## config.mk

```make
export PLATFORM = asap7
export DESIGN_NAME = adder_arbiter
export DESIGN_NICKNAME = d
export VERILOG_FILES = /design/src/rtl/adder_arbiter.sv
export SDC_FILE = /design/constraint.sdc
export NUM_CORES = 1
export LEC_CHECK = 0
export ABC_AREA = 1
export BUFFER_PORTS_ARGS = -buffer_cell BUFx2_ASAP7_75t_R
export CORE_MARGIN = 1
export CORE_UTILIZATION = 25
export CORNER = BC
export CTS_BUF_LIST = BUFx4_ASAP7_75t_R BUFx8_ASAP7_75t_R
export CTS_CLUSTER_DIAMETER = 50
export DETAILED_ROUTE_END_ITERATION = 7
export PLACE_DENSITY = 0.51
export SLEW_MARGIN = 20
export SYNTH_ARGS = -nofsm -noshare
export SYNTH_HDL_FRONTEND = slang
export SYNTH_SLANG_ARGS = --single-unit
```

## constraint.sdc

```tcl
# times in ps, capacitances in fF
create_clock -name clk -period 560 [get_ports clk]
set_clock_uncertainty 20 [all_clocks]
set_input_delay 0 -clock clk [delete_from_list [all_inputs] [get_ports clk]]
set_output_delay 0 -clock clk [all_outputs]
set_load 10 [all_outputs]
```

## src/rtl/adder_arbiter.sv

```systemverilog
// Round-robin arbiter time-sharing one 8-bit + 4-bit adder among NREQ requesters.
// Optional macro ADDER_ARBITER_SAT_EN saturates the sum to 8'hFF on carry-out.
module adder_arbiter #(
    parameter int unsigned NREQ = 4,
    parameter int unsigned IDW  = 2
) (
    input  logic                clk,
    input  logic                rst,
    input  logic [NREQ-1:0]     req_valid,
    input  logic [8*NREQ-1:0]   req_a,
    input  logic [4*NREQ-1:0]   req_b,
    output logic [NREQ-1:0]     req_ready,
    output logic                res_valid,
    input  logic                res_ready,
    output logic [7:0]          res_sum,
    output logic                res_co,
    output logic [IDW-1:0]      res_id
);

    localparam int unsigned AW = 8;
    localparam int unsigned BW = 4;

    typedef enum logic [1:0] {
        IDLE = 2'd0,
        CALC = 2'd1,
        HOLD = 2'd2
    } state_e;

    state_e         state_q, state_d;
    logic [IDW-1:0] last_q, last_d;
    logic [IDW-1:0] id_q, id_d;
    logic [AW-1:0]  op_a_q, op_a_d;
    logic [BW-1:0]  op_b_q, op_b_d;
    logic           res_valid_q, res_valid_d;
    logic [AW-1:0]  res_sum_q, res_sum_d;
    logic           res_co_q, res_co_d;
    logic [IDW-1:0] res_id_q, res_id_d;

    logic [NREQ-1:0] grant_c;
    logic [IDW-1:0]  grant_idx_c;
    logic            grant_any_c;
    logic [AW-1:0]   grant_a_c;
    logic [BW-1:0]   grant_b_c;
    logic [31:0]     dist_c;
    logic [31:0]     best_dist_c;
    logic [AW:0]     add_c;
    logic [AW-1:0]   sum_c;

    // Pick the valid requester closest after last_q in rotation order.
    always_comb begin
        grant_c     = '0;
        grant_idx_c = '0;
        grant_a_c   = '0;
        grant_b_c   = '0;
        dist_c      = '0;
        best_dist_c = NREQ;
        for (int i = 0; i < int'(NREQ); i++) begin
            dist_c = (32'(i) + NREQ - 32'd1 - 32'(last_q)) % NREQ;
            if (req_valid[i] && (dist_c < best_dist_c)) begin
                best_dist_c = dist_c;
                grant_c     = '0;
                grant_c[i]  = 1'b1;
                grant_idx_c = IDW'(i);
                grant_a_c   = req_a[AW*i +: AW];
                grant_b_c   = req_b[BW*i +: BW];
            end
        end
        grant_any_c = (best_dist_c < NREQ);
    end

    assign add_c = {1'b0, op_a_q} + (AW+1)'(op_b_q);

`ifdef ADDER_ARBITER_SAT_EN
    assign sum_c = add_c[AW] ? {AW{1'b1}} : add_c[AW-1:0];
`else
    assign sum_c = add_c[AW-1:0];
`endif

    // Next-state and datapath update.
    always_comb begin
        state_d     = state_q;
        last_d      = last_q;
        id_d        = id_q;
        op_a_d      = op_a_q;
        op_b_d      = op_b_q;
        res_valid_d = res_valid_q;
        res_sum_d   = res_sum_q;
        res_co_d    = res_co_q;
        res_id_d    = res_id_q;
        case (state_q)
            IDLE: begin
                if (grant_any_c) begin
                    op_a_d  = grant_a_c;
                    op_b_d  = grant_b_c;
                    id_d    = grant_idx_c;
                    last_d  = grant_idx_c;
                    state_d = CALC;
                end
            end
            CALC: begin
                res_sum_d   = sum_c;
                res_co_d    = add_c[AW];
                res_id_d    = id_q;
                res_valid_d = 1'b1;
                state_d     = HOLD;
            end
            HOLD: begin
                if (res_ready) begin
                    res_valid_d = 1'b0;
                    state_d     = IDLE;
                end
            end
            default: begin
                state_d = IDLE;
            end
        endcase
    end

    always_ff @(posedge clk) begin
        if (rst) begin
            state_q     <= IDLE;
            last_q      <= IDW'(NREQ - 1);
            id_q        <= '0;
            op_a_q      <= '0;
            op_b_q      <= '0;
            res_valid_q <= 1'b0;
            res_sum_q   <= '0;
            res_co_q    <= 1'b0;
            res_id_q    <= '0;
        end else begin
            state_q     <= state_d;
            last_q      <= last_d;
            id_q        <= id_d;
            op_a_q      <= op_a_d;
            op_b_q      <= op_b_d;
            res_valid_q <= res_valid_d;
            res_sum_q   <= res_sum_d;
            res_co_q    <= res_co_d;
            res_id_q    <= res_id_d;
        end
    end

    // Grant is only offered while the adder is free.
    assign req_ready = (state_q == IDLE) ? grant_c : '0;
    assign res_valid = res_valid_q;
    assign res_sum   = res_sum_q;
    assign res_co    = res_co_q;
    assign res_id    = res_id_q;

endmodule

```

==> impl_metrics.json, run 1 <==
{
  "cts_hold_buffers": 104,
  "seqPwrFrac_pct": 33.9,
  "grt-ovfl-total": 0,
  "cts_max_level": 2,
  "routabilityCongestion": 0.540,
  "die-area_um2": 163,
  "nNetsFinal": 473,
  "fin_util_pct": 38.7,
  "vias": 2593,
  "p_switching_uw": 117,
  "cts_setup_buffers": 0,
  "post_drt_wl_per_cell_um": 1.40,
  "period_share_pct": 56.7,
  "p_per_area_nw_per_um2": 7260,
  "dpl.hpwl_um": 513,
  "ir_drop_v": 0.00241,
  "placed_area_um2": 35.3,
  "critPathKind": "flip-flop to output pin",
  "wl_um": 691,
  "cts_resized": 0,
  "final_area_um2": 43.6,
  "cp_common_cell": "OAI21x1",
  "cp_max_fo": 17,
  "ys_types": 22,
  "hold_path.class": "input pin to flip-flop",
  "fp.dieH_um": 12.8,
  "grt_pass1_vias": 2610,
  "worstPathArrival_ps": 297,
  "start_util_pct": 25.7,
  "clockBufferDepth": 2,
  "period_minus_slack_ps": 317,
  "p_leak_uw": 0.0254,
  "setup_tns_ps": 0,
  "cts_root_buffer": "BUFx4",
  "final_common_cell": "BUFx2",
  "clock_latency_ps": 40,
  "dieWidth_um": 12.8,
  "grt_pass1_wl_um": 1170,
  "final_cells": 493,
  "p_comb_share_pct": 48.4,
  "report.final.slew_viol_count": 0,
  "hold_viol_final": 0,
  "io_buffers": 70,
  "crit_required_ps": 540,
  "pin_count": 71,
  "power_frac_clock_pct": 17.8,
  "synth_area_leaders": "DFFHQNx1 (30%), AOI21x1 (13%), NAND2x1 (13%), AO21x1 (6.7%), OAI22x1 (6.0%)",
  "via_per_inst": 5.26,
  "cts_tree": "done",
  "drc": 0,
  "numClockSinks": 30,
  "grt_usage_pct": 5.42,
  "ys_seq_elements": 30,
  "synth_xor_area_share_pct": 2.22,
  "dr.pass1.iters": 2,
  "rows": 39,
  "max_freq_mhz": 3150,
  "slowest_stage": "AOI21x1",
  "drive_gt1_share_pct": 52.3,
  "area_growth_pct": 50.6,
  "synthSimpleGateAreaFrac_pct": 22.1,
  "internal_power_uw": 200,
  "final_cell_mix": "BUFx2 (174), NAND2x1 (43), INVx1 (34), AOI21x1 (33), DFFHQNx1 (30)",
  "yosysTopAreaCellShare_pct": 30.2,
  "synthCells": 247,
  "avgSynthCellArea_um2": 0.117,
  "synth-seq-area-share_pct": 30.2,
  "finalSetupViolCount": 0,
  "critPathLaunchType": "flip-flop",
  "endpoint_kind": "output pin",
  "grt_max_degree": 29,
  "drtIter0Drc": 36,
  "syn_area_um2": 28.9,
  "max_cap_viol_count": 0,
  "antenna_cells": 0,
  "numCtsBuffers": 5,
  "synth_comb_area_leader": "compound AO/OA/AOI/OAI gates",
  "core_area_um2": 113,
  "ant_nets": 0,
  "status": "finished clean",
  "yosys_warnings": 1,
  "nFillCells": 638,
  "worst_slew_pin_slew_ps": 188,
  "slowest_delay_ps": 56,
  "synth-compound-area-share_pct": 33.9,
  "swShare_pct": 36.9,
  "crit_chain": "INVx2, OAI21x1, NOR2x2, OAI21x1, NAND2x1, AOI21x1, INVx1, AND3x1, BUFx2",
  "rsz0062_at_grt": "false",
  "slew_headroom_pct": 41.1,
  "dp_cells": 382,
  "syn_nets": 305,
  "synth-adder-area-share_pct": 2.12,
  "clk_pin_slew_ps": 14,
  "yosys.area.top_type": "DFFHQNx1"
}
==> sequential cells by signal (all words and copies together), names as in the netlist <==
name	count
op_a_q	8
res_sum	8
op_b_q	4
id_q	2
last_q	2
res_id	2
state_q	2
res_co	1
res_valid	1
==> through the flow <==
step                hold WS (ps)  setup WS (ps)  total power, µW
finish                      2.48            243              316
global route                5.90            225              328
CTS                         3.42            239              317
detailed placement         -2.48            285              232
global placement           -2.71            288              232
floorplan                  -15.7            315              210
==> Yosys cell counts <==
master     n
INVx2      2
OAI22x1   12
FAx1       3
BUFx2     10
OR5x1      1
BUFx3      2
AO21x1    22
DFFHQNx1  30
NOR2x2     1
OA211x2    3
OR3x1      1
BUFx6f     1
INVx3      1
AOI21x1   33
AND3x1     6
INVx1     34
NOR2x1     6
AND2x2    14
NAND2x1   43
OA21x2    11
OAI21x1    7
XOR2x2     4
==> power by group through the flow <==
stage | sequential, µW | clock, µW | combinational (µW)
detailed placement | 110 | 0 | 122
floorplan | 109 | 0 | 101
global placement | 109 | 0 | 122
CTS | 107 | 57.0 | 153
global route | 108 | 59.5 | 160
finish | 107 | 56.1 | 153
==> logic make-up (layout without fill, tap and decap cells) <==
group	Yosys count	after routing
adder cells (fa/ha/maj)	3	3
buffers and inverters	50	218
XOR/XNOR	4	4
AO/OA/AOI/OAI	88	88
AND/OR/NAND/NOR	72	72
flip-flops	30	30
==> layout make-up <==
type	count	area (µm²)	area share [%]
Sequential cell	30	8.75	20.1
Inverter	37	1.68	3.85
Multi-Input combinational cell	167	17.5	40.1
Timing Repair Buffer	174	12.7	29.1
Tap cell	78	2.27	5.22
Clock buffer	7	0.714	1.64
==> per-layer routing <==
metal,GRT usage (%),wire length (µm)
M2,12.3,294
M3,9.92,300
M4,2.96,73
M5,1.50,22
M6,0,0
M7,0,0
==> worst max-delay path: cells and delay by family (launching register included) <==
family	cells	cell delay [ps]
buf+inv	3	57
flops	1	49
simple gates	3	57
compound gates	3	91
==> final timing paths <==
kind | start | slack, ps | depth (start not counted) | to
max reg2reg | last_q[0]$_SDFFE_PP1P_ | 273 | 11 | op_a_q[4]$_SDFFE_PP0P_
max | last_q[0]$_SDFFE_PP1P_ | 243 | 9 | req_ready[1]
min reg2reg | res_sum[2]$_SDFFE_PP0P_ | 16 | 1 | res_sum[2]$_SDFFE_PP0P_
min | req_valid[1] | 2 | 6 | last_q[1]$_SDFFE_PP1P_
Note: power is estimated with default switching activity, not from simulation.
==> inputs of run 2 (changes only) <==
Settings changed: PLACE_DENSITY 0.51 to 0.53.
Clock period 560 ps to 290 ps, I/O delays scaled along.
==> run 2 against run 1 <==
- wire length is 1.4% lower
- die area stayed put
- first-iteration DRC count is 36% lower
- sequential share of layout area is 0.25 points lower
- power is 91% higher
- largest power group unchanged
==> impl_metrics.json, run 2 (synthesis results as in run 1) <==
{
  "min_from": "req_b[7]",
  "period_share_pct": 90.9,
  "grt_usage_pct": 5.36,
  "rsz0062_at_grt": "false",
  "endpoint_kind": "output pin",
  "io_buffers": 70,
  "antenna_cells": 0,
  "drtIter0Drc": 23,
  "grt_pass1_wl_um": 1170,
  "routabilityCongestion": 0.530,
  "ir_drop_v": 0.00508,
  "startpoint": "last_q[0]$_SDFFE_PP1P_",
  "start_util_pct": 25.7,
  "worst_slew_pin_slew_ps": 106,
  "dr.pass1.iters": 3,
  "crit_chain": "INVx2, OAI21x1, NOR2x2, BUFx3, NOR2x1, AND3x1, BUFx2",
  "worstPathArrival_ps": 244,
  "vias": 2605,
  "dpl_worst_slack_ps": 36.1,
  "max_cap_viol_count": 0,
  "wl_um": 681,
  "seqPwrFrac_pct": 34.1,
  "cts_setup_buffers": 0,
  "slowest_stage": "DFFHQNx1",
  "report.final.slew_viol_count": 0,
  "cts_hold_buffers": 103,
  "period_minus_slack_ps": 264,
  "fp.dieH_um": 12.8,
  "final_area_um2": 44.1,
  "cp_max_fo": 15,
  "clk_pin_slew_ps": 17,
  "critPathLaunchType": "flip-flop",
  "cts_max_level": 2,
  "final_common_cell": "BUFx2",
  "worst_hold_slack_ps": 2.51,
  "post_drt_wl_per_cell_um": 1.36,
  "setup_tns_ps": 0,
  "p_total_uw": 605,
  "p_leak_uw": 0.0258,
  "max_freq_mhz": 3790,
  "clockBufferDepth": 2,
  "status": "finished clean",
  "final_cell_mix": "BUFx2 (177), NAND2x1 (43), INVx1 (34), AOI21x1 (33), DFFHQNx1 (30)",
  "rows": 39,
  "critPathKind": "flip-flop to output pin",
  "finalSetupViolCount": 0,
  "drc": 0,
  "grt_max_degree": 16,
  "cts_resized": 0,
  "grt_most_used_layer": "M2",
  "globalRoutem3Util_pct": 10.0,
  "crit_required_ps": 270,
  "via_per_inst": 5.20,
  "cts_root_buffer": "BUFx4",
  "clock_latency_ps": 41,
  "hold_viol_final": 0,
  "r2r_setup_slack_ps": 28,
  "ant_nets": 0,
  "grt_pass1_vias": 2738,
  "dieWidth_um": 12.8,
  "core_area_um2": 113,
  "gr-usage-m2_pct": 11.8,
  "fin_ws_ps": 26.4,
  "p_per_area_nw_per_um2": 13700,
  "swShare_pct": 38.5,
  "numClockSinks": 30,
  "p_comb_share_pct": 48.9,
  "slew_headroom_pct": 66.9,
  "use_m4_pct": 3.01,
  "dpl.hpwl_um": 517,
  "drive_gt1_share_pct": 53.2,
  "die-area_um2": 163,
  "cts_tree": "done",
  "area_growth_pct": 52.5,
  "grt-ovfl-total": 0,
  "p_switching_uw": 233,
  "r2r-start": "last_q[0]$_SDFFE_PP1P_",
  "nFillCells": 627,
  "nNetsFinal": 480,
  "power_frac_clock_pct": 17.0,
  "pin_count": 71,
  "hold_path.class": "input pin to flip-flop",
  "numCtsBuffers": 5,
  "internal_power_uw": 372,
  "slowest_delay_ps": 49,
  "placed_area_um2": 35.6
}
run 2: per-stage QoR:
stage	util [%]	std cells
2_1_floorplan	-	247
3_3_place_gp	31.6	386
3_5_place_dp	31.6	386
4_1_cts	38.9	497
5_1_grt	39.2	501
6_report	39.2	501
run 2: area by class of cell:
class,instances,area (µm²),share of cell area (%)
tap,78,2.27,5.16
clock buffer,5,0.510,1.16
multi-input combinational,167,17.5,39.6
clock inverter,3,0.190,0.430
sequential,30,8.75,19.8
inverter,37,1.68,3.80
timing repair buffer,181,13.3,30.0
run 2: per-layer routing:
layer | share of wire [%] | wire length (µm) | vias to the layer above
M1 | - | - | 1148
M3 | 44 | 302 | 123
M2 | 41 | 281 | 1304
M5 | 3.2 | 22 | 0
M4 | 11 | 74 | 30
M7 | 0 | 0 | -
M6 | 0 | 0 | 0
run 2: path summary, 6_finish.rpt:
path / depth (start not counted) / to
hold reg to reg: 1 / res_sum[3]$_SDFFE_PP0P_
hold / removal: 8 / op_b_q[3]$_SDFFE_PP0P_
setup reg to reg: 12 / op_a_q[1]$_SDFFE_PP0P_
setup / recovery: 7 / req_ready[0]
run 2: critical path: cells and delay by family (launching register included):
family          cells  cell delay (ps)
simple gates        3               75
compound gates      1               13
buf+inv             3               62
flops               1               49
run 2: power groups by stage:
stage | clock network, µW | logic, µW | registers, µW
final | 103 | 296 | 207
after global routing | 109 | 310 | 208
after CTS | 105 | 294 | 207
after detailed placement | 0 | 236 | 212
after global placement | 0 | 235 | 212
after floorplan | 0 | 196 | 210
